File: src/rtl/exec_pkg.sv
// Shared definitions for the multi-cycle execute unit: opcodes, FSM state encoding and defaults.
package exec_pkg;

    localparam int DEF_WIDTH    = 32;
    localparam int DEF_REG_BITS = 5;

    localparam logic [3:0] OP_ADD   = 4'd0;
    localparam logic [3:0] OP_SUB   = 4'd1;
    localparam logic [3:0] OP_AND   = 4'd2;
    localparam logic [3:0] OP_OR    = 4'd3;
    localparam logic [3:0] OP_XOR   = 4'd4;
    localparam logic [3:0] OP_NOR   = 4'd5;
    localparam logic [3:0] OP_SLT   = 4'd6;
    localparam logic [3:0] OP_SLL   = 4'd7;
    localparam logic [3:0] OP_SRL   = 4'd8;
    localparam logic [3:0] OP_SRA   = 4'd9;
    localparam logic [3:0] OP_MULLO = 4'd10;
    localparam logic [3:0] OP_DIVU  = 4'd11;
    localparam logic [3:0] OP_REMU  = 4'd12;

    localparam logic [1:0] ST_IDLE = 2'd0;
    localparam logic [1:0] ST_BUSY = 2'd1;
    localparam logic [1:0] ST_HOLD = 2'd2;

    typedef enum logic [1:0] {
        MD_MUL  = 2'd0,
        MD_DIVU = 2'd1,
        MD_REMU = 2'd2
    } mdOp_e;

    function automatic logic isMultiCycle(input logic [3:0] op);
        return (op == OP_MULLO) || (op == OP_DIVU) || (op == OP_REMU);
    endfunction

    function automatic mdOp_e toMdOp(input logic [3:0] op);
        case (op)
            OP_DIVU: return MD_DIVU;
            OP_REMU: return MD_REMU;
            default: return MD_MUL;
        endcase
    endfunction

endpackage

File: src/rtl/exec_unit_mc_muldiv_iter.sv
// Iterative shift-add multiplier / restoring divider, one bit per cycle.
// The first iteration is folded into the start cycle so a result is ready WIDTH-1 cycles later.
module muldiv_iter
    import exec_pkg::*;
#(
    parameter int WIDTH = DEF_WIDTH
) (
    input  logic             clk,
    input  logic             rst_n,
    input  logic             start,
    input  mdOp_e            mdOp,
    input  logic [WIDTH-1:0] opA,
    input  logic [WIDTH-1:0] opB,
    output logic             done,
    output logic [WIDTH-1:0] result
);

    localparam int CW = $clog2(WIDTH);

    logic             active;
    logic [CW-1:0]    stepCnt;
    mdOp_e            kind;
    logic [WIDTH-1:0] accRem;
    logic [WIDTH-1:0] mcandDiv;
    logic [WIDTH-1:0] mplierQuo;

    mdOp_e            srcKind;
    logic [WIDTH-1:0] srcA;
    logic [WIDTH-1:0] srcB;
    logic [WIDTH-1:0] srcC;
    logic [WIDTH-1:0] nxtA;
    logic [WIDTH-1:0] nxtB;
    logic [WIDTH-1:0] nxtC;
    logic [WIDTH:0]   shifted;
    logic             qBit;

    // A = accumulator / partial remainder, B = multiplicand / divisor, C = multiplier / dividend-quotient
    always_comb begin
        if (start) begin
            srcKind = mdOp;
            srcA    = '0;
            srcB    = (mdOp == MD_MUL) ? opA : opB;
            srcC    = (mdOp == MD_MUL) ? opB : opA;
        end else begin
            srcKind = kind;
            srcA    = accRem;
            srcB    = mcandDiv;
            srcC    = mplierQuo;
        end

        shifted = {srcA, srcC[WIDTH-1]};
        qBit    = (shifted >= {1'b0, srcB});

        if (srcKind == MD_MUL) begin
            nxtA = srcA + (srcC[0] ? srcB : '0);
            nxtB = srcB << 1;
            nxtC = srcC >> 1;
        end else begin
            // A zero divisor always "fits": quotient fills with ones, remainder ends as the dividend.
            nxtA = qBit ? (shifted[WIDTH-1:0] - srcB) : shifted[WIDTH-1:0];
            nxtB = srcB;
            nxtC = {srcC[WIDTH-2:0], qBit};
        end
    end

    always_ff @(posedge clk or negedge rst_n) begin
        if (!rst_n) begin
            active    <= 1'b0;
            stepCnt   <= '0;
            kind      <= MD_MUL;
            accRem    <= '0;
            mcandDiv  <= '0;
            mplierQuo <= '0;
        end else if (start) begin
            active    <= 1'b1;
            stepCnt   <= CW'(WIDTH - 1);
            kind      <= mdOp;
            accRem    <= nxtA;
            mcandDiv  <= nxtB;
            mplierQuo <= nxtC;
        end else if (active) begin
            if (stepCnt == '0) begin
                active <= 1'b0;
            end else begin
                stepCnt   <= stepCnt - CW'(1);
                accRem    <= nxtA;
                mcandDiv  <= nxtB;
                mplierQuo <= nxtC;
            end
        end
    end

    assign done   = active && (stepCnt == '0);
    assign result = (kind == MD_DIVU) ? mplierQuo : accRem;

endmodule

File: src/rtl/exec_unit_mc.sv
// Execute stage with operand forwarding, single-cycle ALU, branch resolution
// and an iterative multiply/divide path behind a valid/ready handshake.
//
//   state | meaning
//   IDLE  | accepting; single-cycle results written on the accept edge
//   BUSY  | multiply/divide iterating, input stalled
//   HOLD  | multi-cycle result valid, waiting for out_ready
module exec_unit_mc
    import exec_pkg::*;
#(
    parameter int WIDTH    = DEF_WIDTH,
    parameter int REG_BITS = DEF_REG_BITS
) (
    input  logic                clk,
    input  logic                rst_n,
    input  logic                in_valid,
    output logic                in_ready,
    input  logic [WIDTH-1:0]    rd1,
    input  logic [WIDTH-1:0]    rd2,
    input  logic [WIDTH-1:0]    imm,
    input  logic [WIDTH-1:0]    pc,
    input  logic [REG_BITS-1:0] rs,
    input  logic [REG_BITS-1:0] rt,
    input  logic [REG_BITS-1:0] rd,
    input  logic                alu_src,
    input  logic [3:0]          op,
    input  logic                branch,
    input  logic                reg_write,
    input  logic [REG_BITS-1:0] mem_rd,
    input  logic                mem_wr,
    input  logic [WIDTH-1:0]    mem_res,
    input  logic [REG_BITS-1:0] wb_rd,
    input  logic                wb_wr,
    input  logic [WIDTH-1:0]    wb_val,
    output logic                out_valid,
    input  logic                out_ready,
    output logic [WIDTH-1:0]    out_res,
    output logic [REG_BITS-1:0] out_rd,
    output logic                out_wr,
    output logic                pc_src,
    output logic [WIDTH-1:0]    br_target,
    output logic                flush
);

    localparam int SHW = $clog2(WIDTH);

    logic [1:0]          state;
    logic [SHW-1:0]      busyCnt;
    logic [REG_BITS-1:0] pendRd;
    logic                pendWr;

    logic [WIDTH-1:0]    op1;
    logic [WIDTH-1:0]    op2Reg;
    logic [WIDTH-1:0]    op2;
    logic [SHW-1:0]      shamt;
    logic [WIDTH-1:0]    aluRes;

    logic                accept;
    logic                isMulti;
    logic                isBranch;
    logic                brTaken;
    logic                mdDone;
    logic [WIDTH-1:0]    mdResult;

    // Held low while reset is asserted even though the state already reads IDLE.
    assign in_ready = rst_n && (state == ST_IDLE) && (!out_valid || out_ready);
    assign accept   = in_valid && in_ready;
    assign isMulti  = isMultiCycle(op);
    assign isBranch = branch && (op == OP_SUB);
    assign brTaken  = isBranch && (aluRes == '0);

    always_comb begin
        if (mem_wr && (mem_rd == rs) && (rs != '0)) begin
            op1 = mem_res;
        end else if (wb_wr && (wb_rd == rs) && (rs != '0)) begin
            op1 = wb_val;
        end else begin
            op1 = rd1;
        end

        if (mem_wr && (mem_rd == rt) && (rt != '0)) begin
            op2Reg = mem_res;
        end else if (wb_wr && (wb_rd == rt) && (rt != '0)) begin
            op2Reg = wb_val;
        end else begin
            op2Reg = rd2;
        end

        op2   = alu_src ? imm : op2Reg;
        shamt = op2[SHW-1:0];
    end

    always_comb begin
        aluRes = '0;
        case (op)
            OP_ADD:  aluRes = op1 + op2;
            OP_SUB:  aluRes = op1 - op2;
            OP_AND:  aluRes = op1 & op2;
            OP_OR:   aluRes = op1 | op2;
            OP_XOR:  aluRes = op1 ^ op2;
            OP_NOR:  aluRes = ~(op1 | op2);
            OP_SLT:  aluRes = {{(WIDTH-1){1'b0}}, ($signed(op1) < $signed(op2))};
            OP_SLL:  aluRes = op1 << shamt;
            OP_SRL:  aluRes = op1 >> shamt;
            OP_SRA:  aluRes = $unsigned($signed(op1) >>> shamt);
            default: aluRes = '0;
        endcase
    end

    muldiv_iter #(
        .WIDTH(WIDTH)
    ) uMulDiv (
        .clk   (clk),
        .rst_n (rst_n),
        .start (accept && isMulti),
        .mdOp  (toMdOp(op)),
        .opA   (op1),
        .opB   (op2),
        .done  (mdDone),
        .result(mdResult)
    );

    always_ff @(posedge clk or negedge rst_n) begin
        if (!rst_n) begin
            state     <= ST_IDLE;
            busyCnt   <= '0;
            pendRd    <= '0;
            pendWr    <= 1'b0;
            out_valid <= 1'b0;
            out_res   <= '0;
            out_rd    <= '0;
            out_wr    <= 1'b0;
            pc_src    <= 1'b0;
            flush     <= 1'b0;
            br_target <= '0;
        end else begin
            pc_src <= 1'b0;
            flush  <= 1'b0;
            case (state)
                ST_IDLE: begin
                    if (accept && isMulti) begin
                        state     <= ST_BUSY;
                        busyCnt   <= SHW'(WIDTH - 1);
                        pendRd    <= rd;
                        pendWr    <= reg_write;
                        out_valid <= 1'b0;
                    end else if (accept) begin
                        out_valid <= 1'b1;
                        out_res   <= aluRes;
                        out_rd    <= rd;
                        out_wr    <= reg_write && !isBranch;
                        if (brTaken) begin
                            pc_src    <= 1'b1;
                            flush     <= 1'b1;
                            br_target <= pc + (imm << 2);
                        end
                    end else if (out_valid && out_ready) begin
                        out_valid <= 1'b0;
                    end
                end
                ST_BUSY: begin
                    if (busyCnt != '0) begin
                        busyCnt <= busyCnt - SHW'(1);
                    end else if (mdDone) begin
                        out_res   <= mdResult;
                        out_rd    <= pendRd;
                        out_wr    <= pendWr;
                        out_valid <= 1'b1;
                        state     <= ST_HOLD;
                    end
                end
                ST_HOLD: begin
                    if (out_ready) begin
                        out_valid <= 1'b0;
                        state     <= ST_IDLE;
                    end
                end
                default: state <= ST_IDLE;
            endcase
        end
    end

endmodule

File: config.mk
export PLATFORM = ihp-sg13g2
export DESIGN_NAME = exec_unit_mc
export DESIGN_NICKNAME = d
export VERILOG_FILES = /design/src/rtl/exec_pkg.sv /design/src/rtl/exec_unit_mc_muldiv_iter.sv /design/src/rtl/exec_unit_mc.sv
export SDC_FILE = /design/constraint.sdc
export NUM_CORES = 2
export LEC_CHECK = 0
export BUFFER_PORTS_ARGS = -buffer_cell sg13g2_buf_2
export CORE_MARGIN = 20
export CORE_UTILIZATION = 45
export CTS_BUF_LIST = sg13g2_buf_8 sg13g2_buf_16
export DETAILED_ROUTE_END_ITERATION = 7
export MAX_ROUTING_LAYER = Metal4
export PLACE_DENSITY = 0.74
export SYNTH_ARGS = -nofsm -noshare
export SYNTH_HDL_FRONTEND = slang
export SYNTH_SLANG_ARGS = --single-unit
File: constraint.sdc
create_clock -name clk -period 4.2 [get_ports clk]
set_input_delay 0.84 -clock clk [delete_from_list [all_inputs] [get_ports clk]]
set_output_delay 0.84 -clock clk [all_outputs]
set_load 0.02 [all_outputs]
# After elaboration in Yosys (flattened, before gate mapping)
# Cells that the tools add are included.
[word_totals] ff_bits=189 elab_cells=170 in_bits=230
[classes] order_cmp=2 eq_ne=28 add_sub_neg=7 muxes=68 shift=3 reduce_logical=41 bitwise=5
[op_table] op="32-bit two-way mux" n=29
[op_table] op="32-bit case mux with 10 select lines" n=1
[op_table] op="32-bit adder" n=3
[op_table] op="32-bit case mux with 2 select lines" n=1
[op_table] op="32-bit subtractor" n=2
[op_table] op="5-bit two-way mux" n=9
[op_table] op="33-bit by 32-bit >= comparator with 1-bit output" n=1
[op_table] op="32-bit bitwise AND" n=1
[op_table] op="32-bit zero test" n=1
[op_table] op="32-bit < comparator" n=1
[op_table] op="32-bit inverter" n=1
[op_table] op="32-bit bitwise OR" n=1
[op_table] op="32-bit by 5-bit << shifter with 32-bit output" n=1
[op_table] op="32-bit by 5-bit >> shifter with 32-bit output" n=1
[op_table] op="32-bit by 5-bit >>> shifter with 32-bit output" n=1
[op_table] op="32-bit XOR" n=1
[op_table] op="4-bit == test (second input constant)" n=5
[op_table] op="5-bit == test" n=4
[op_table] op="5-bit case mux with 2 select lines" n=2
[op_table] op="1-bit logical AND" n=17
[op_table] op="1-bit two-way mux" n=17
[op_table] op="4-bit by 3-bit == test with 1-bit output (second input constant)" n=4
[op_table] op="5-bit nonzero test" n=3
[op_table] op="2-bit inequality test (second input constant)" n=6
[op_table] op="other kinds (24)" n=41

# Depth between registers and ports, before layout
[logic_depth] word_depth=15 depth_mapped=33 mapped_depth_nobuf=19

# Modules after synthesis
# Synthesis repeated with hierarchy kept, for this count alone.
[unflattened] cells_unflattened=4578 hier_area_um2=54963.6
[by_module_without_submodules] module="exec_unit_mc" cells_per_inst=2695 seq_area_each_um2=4164.0 instances=1 area_each_um2=32092.7
[by_module_without_submodules] module="muldiv_iter" cells_per_inst=1883 seq_area_each_um2=5094.8 instances=1 area_each_um2=22870.9

# Least setup slack after synthesis
# Ideal clock, no wire load.
[synth_timing] path_kind="in2reg" startpoint="in rt[3]" endpoint="reg br_target[0]" slack_ps=-283 arrival_time_ps=4365 stages=32 path_cell_list="buf_8 > nor4_2 > a221oi_1 > buf_4 > buf_16 > a21oi_2 > buf_8 > and3_2 > buf_4 > nor2_1 > buf_4 > a221oi_1 > buf_2 > a221oi_1 > buf_4 > a21o_1 > buf_8 > a221oi_1 > buf_4 > nor3_1 > nor4_2 > a21o_2 > buf_8 > a21oi_2 > mux2_1 > nand4_1 > or3_1 > nor4_2 > nand4_1 > buf_4 > buf_16 > mux2_1"
[synth_via] elab_chain_cells=12 elab_cells_between_ends=24 cone_classes="add/sub: 2; order compare: 1; eq/ne: 2; shift: 3; mux: 4; bitwise: 4; reduce/logical: 8"
[synth_rtl] element="start: declaration" line="exec_unit_mc.sv:23" text="input logic [REG_BITS-1:0] rt,"
[synth_rtl] element="5-bit == test" line="exec_unit_mc.sv:83" text="end else if (wb_wr && (wb_rd == rt) && (rt != '0)) begin"
[synth_rtl] element="1-bit logical AND (2 in a row)" line="exec_unit_mc.sv:83"
[synth_rtl] element="32-bit two-way mux" line="exec_unit_mc.sv:83"
[synth_rtl] element="32-bit two-way mux *" line="exec_unit_mc.sv:81" text="if (mem_wr && (mem_rd == rt) && (rt != '0)) begin"
[synth_rtl] element="32-bit two-way mux *" line="exec_unit_mc.sv:89" text="op2 = alu_src ? imm : op2Reg;"
[synth_rtl] element="parallel branches: the longest is 2 deep, another holds 32-bit subtractor"
[synth_rtl] element="32-bit case mux with 10 select lines *" line="exec_unit_mc.sv:95" text="case (op)"
[synth_rtl] element="32-bit zero test *" line="exec_unit_mc.sv:70" text="assign brTaken = isBranch && (aluRes == '0);"
[synth_rtl] element="1-bit logical AND *" line="exec_unit_mc.sv:70"
[synth_rtl] element="4-bit AND reduction (no line) *"
[synth_rtl] element="end signal: assignment" line="exec_unit_mc.sv:155" text="br_target <= pc + (imm << 2);"
[synth_rtl] element="end: declaration" line="exec_unit_mc.sv:41" text="output logic [WIDTH-1:0] br_target,"
# Mark *: on every way between the ends.
# A chain may end at the register's enable or synchronous reset.

# Final worst setup path
[layout_timing] startpoint="in rt[3]" endpoint="reg br_target[26]"
# Same word-level chain as after synthesis.

==> results.sh <==
export IMPL_route_detailed_drc=0
export IMPL_n_tap_cell=0
export IMPL_core_region_area_sq_mm=0.119
export IMPL_layout_drive_gt1_share=0.142
export IMPL_syn_area_per_cell_sq_um=11.8
export IMPL_setup_repair_after_global_routing_missed_its_margin="yes"
export IMPL_wl_um=190000
export IMPL_ys_seq_elements=189
export IMPL_yosys_warnings=1
export IMPL_clkPwrFrac=0.171
export IMPL_hpwlAfterDp_um=155000
export IMPL_timing_critical_path_slowest_stage_cell="sg13g2_nand4_1"
export IMPL_antenna_cells=0
export IMPL_globalRouteTotalUtil=0.217
export IMPL_failing_checks="fanout limit, setup timing"
export IMPL_cell_internal_pwr_w=0.00841
export IMPL_grt_first_pass_wirelength_um=277000
export IMPL_critical_path_startpoint_type="input port"
export IMPL_power_w=0.0142
export IMPL_crit_cells=28
export IMPL_min_delay_path_depth=2
export IMPL_yosysSeqAreaShare=0.171
export IMPL_hold_ws_ns=0.280
export IMPL_cts_root_buffer="sg13g2_buf_16"
export IMPL_slew_headroom=0.788
export IMPL_detailroute_via_count=41600
export IMPL_worst_ep_arrival_time_ns=5.01
export IMPL_worstPathMaxFanout=8
export IMPL_cts_htree_levels=5
export IMPL_run_status="finished, violations left"
export IMPL_synthTopCellsByCount="sg13g2_nand2_1, sg13g2_o21ai_1, sg13g2_nor2_1, sg13g2_buf_1, sg13g2_a21oi_1"
export IMPL_power_share_switching=0.408
export IMPL_power_leakage_nw=3610
export IMPL_final_setup_viol_count=65
export IMPL_area_growth_pct=26.4
export IMPL_number_of_cells_traversed_by_the_worst_register_to_register_path=27
export IMPL_finalWorstSetupSlack_ns=-0.613
export IMPL_hold_path_class="flip-flop to flip-flop"
export IMPL_final_max_slew_viol_count=0
export IMPL_dominantRegCellSynth="sg13g2_dfrbpq_1"
export IMPL_post_synth_instance_area_sq_mm=0.0542
export IMPL_grt_pass1_vias=37700
export IMPL_critPathBufInv=9
export IMPL_rows=91
export IMPL_cp_required_ns=4.40
export IMPL_critical_path_top_delay_family="simple AND/OR/NAND/NOR gates"
export IMPL_num_nets_final=6217
export IMPL_vias_per_cell=6.94
export IMPL_peakVddDrop_v=0.0132
export IMPL_portBuffers=303
export IMPL_worst_slew_pin_slew_ns=0.531
export IMPL_yosysTopAreaCell="sg13g2_dfrbpq_1"
export IMPL_synth_cell_type_count=38
export IMPL_power_share_combinational=0.565
export IMPL_pwr_density_cell_mw_per_mm2=207
export IMPL_crit_path_max_incr_delay_ns=0.28
export IMPL_synthDominantCellAreaShare=0.171
export IMPL_synth_top_cells_by_area="sg13g2_dfrbpq_1, sg13g2_o21ai_1, sg13g2_nand2_1"
export IMPL_clk_path_buf_depth=3
export IMPL_cts_sinks=189
export IMPL_grt_overflow_total=0
export IMPL_mappedNetlistNets=4838
export IMPL_worstSetupEndpointType="flip-flop"
export IMPL_layout_worst_path_cycle_share=1.15
export IMPL_power_frac_seq=0.264
export IMPL_fp_dieH_um=387
export IMPL_clk_pin_slew_worst_paths_ns=0.02
export IMPL_min_tclk_post_route_ns=4.81
export IMPL_die_width_um=387
export IMPL_replace_congestion=0.814
export IMPL_synth_most_common_cell="sg13g2_nand2_1"
export IMPL_fin_skew_ns=0.0265
export IMPL_antenna_violations_before_repair=0
export IMPL_number_of_hold_slack_violations_in_the_final_timing_report=0
export IMPL_tritoncts="built"
export IMPL_detail_route_first_pass_iterations=5
export IMPL_drtAntennaViolNets=0
export IMPL_floorplan_initialDensity=0.455
export IMPL_top_level_ports=304
export IMPL_routed_wire_length_per_instance_um=31.7
export IMPL_syn_inst=4608
export IMPL_power_net_switching_w=0.00580
export IMPL_drv_fanout=1
export IMPL_fmax_ghz=0.208
export IMPL_skew_pair_late_insertion_delay_ns=0.32
export IMPL_grt_max_degree=17
export IMPL_die_area_sq_mm=0.150
export IMPL_cts_inserted_buffers=49
export IMPL_type_of_the_worst_setup_path="input port to flip-flop"
export IMPL_timing_critical_path_mode_cell="sg13g2_nand4_1"
export IMPL_maxCapViolCount=0
export IMPL_dr_first_iter_drc_count=4339
==> cell usage in the layout, fill, tap and decap left out, types with 31 or more instances in the layout <==
cell / Yosys / final
sg13g2_a21o_1: 123 / 114
sg13g2_a21oi_1: 403 / 371
sg13g2_a21oi_2: 10 / 42
sg13g2_a221oi_1: 143 / 143
sg13g2_a22oi_1: 114 / 114
sg13g2_and2_1: 131 / 124
sg13g2_and3_1: 32 / 31
sg13g2_buf_1: 451 / 1336
sg13g2_buf_16: 5 / 58
sg13g2_buf_2: 133 / 515
sg13g2_buf_4: 61 / 48
sg13g2_buf_8: 19 / 89
sg13g2_dfrbpq_1: 189 / 189
sg13g2_inv_1: 137 / 140
sg13g2_mux2_1: 180 / 178
sg13g2_mux4_1: 67 / 67
sg13g2_nand2_1: 542 / 534
sg13g2_nand2b_1: 92 / 91
sg13g2_nand3_1: 175 / 175
sg13g2_nand4_1: 55 / 55
sg13g2_nor2_1: 452 / 445
sg13g2_nor3_1: 113 / 100
sg13g2_nor4_1: 60 / 44
sg13g2_o21ai_1: 512 / 512
sg13g2_or2_1: 45 / 45
sg13g2_xnor2_1: 153 / 153
sg13g2_xor2_1: 64 / 64
==> state kept, by name (all words and copies together) (netlist names), 2 cells and up <==
register,flops
br_target,32
busyCnt,5
out_rd,5
out_res,32
pendRd,5
state,2
uMulDiv.accRem,32
uMulDiv.kind,2
uMulDiv.mcandDiv,32
uMulDiv.mplierQuo,32
uMulDiv.stepCnt,5
==> metrics by stage <==
stage / util / area, sq um / setup TNS (ns) / worst slack [ns] / cells
6_report: 0.575 / 68500 / -22.50 / -0.613 / 5988
5_1_grt: 0.575 / 68500 / -32.87 / -0.716 / 5988
4_1_cts: 0.563 / 67100 / -8.49 / -0.311 / 5918
3_5_place_dp: 0.529 / 63100 / -44.88 / -0.952 / 5736
3_3_place_gp: 0.529 / 63100 / -35.90 / -0.800 / 5736
2_1_floorplan: - / 54200 / -4.43 / -0.145 / 4608
==> power groups by stage <==
stage / Sequential (W) / Clock [W] / Combinational, W
finish: 0.00376 / 0.00243 / 0.00802
global route: 0.00380 / 0.00251 / 0.00862
CTS: 0.00374 / 0.00243 / 0.00750
detailed placement: 0.00375 / 0 / 0.00734
global placement: 0.00374 / 0 / 0.00716
floorplan: 0.00357 / 0 / 0.00502
==> per-layer routing <==
layer   vias up  GRT usage  share of wire  routed length [um]
Metal4        0     0.0107           0.12               23100
Metal1    19000          -              -                   -
Metal2    19100      0.369           0.42               79500
Metal3     3513      0.261           0.46               87000
Metal5        -          -              0                   0
==> final timing paths <==
kind / slack (ns) / start / endpoint
max in group asynchronous: 1.60 / rst_n / br_target[11]
max reg2reg: 0.40 / state[1] / uMulDiv.accRem[26]
min: 0.28 / out_res[21] / out_res[21]
min in group asynchronous: 0.89 / rst_n / uMulDiv.accRem[26]
max: -0.61 / rt[3] / br_target[26]
min reg2reg: 0.28 / out_res[21] / out_res[21]
==> worst min-delay path, stage by stage (launching register included) <==
cell             delay, ns
sg13g2_dfrbpq_1       0.17
sg13g2_nand2_1        0.04
sg13g2_o21ai_1        0.04
==> cell type report <==
class / instances / area [sq um]
multi-input combinational: 3613 / 38700
sequential: 189 / 9260
inverter: 137 / 746
clock inverter: 3 / 16.3
clock buffer: 49 / 2220
fill: 6709 / 50700
timing repair buffer: 1997 / 17600
==> kinds of logic (layout without fill, tap and decap cells) <==
group,count (synthesis),in the layout,synth area share
AO/OA/AOI/OAI,1308,1308,0.247
XOR/XNOR,217,217,0.0581
buffers and inverters,806,2186,0.125
flip-flops,189,189,0.171
multiplexers,247,247,0.107
AND/OR/NAND/NOR,1841,1841,0.292
==> what timing repair did <==
| action | in CTS | in global routing |
|---|---|---|
| setup buffers | 134 | 83 |
| pin swaps | 138 | 144 |
| setup endpoints to repair | 58 | 70 |
| gates resized for setup | 140 | 125 |
| hold buffers | 0 | 0 |
| endpoints found under the hold margin | 0 | 0 |
No activity file was read; power rests on OpenSTA's default activity.
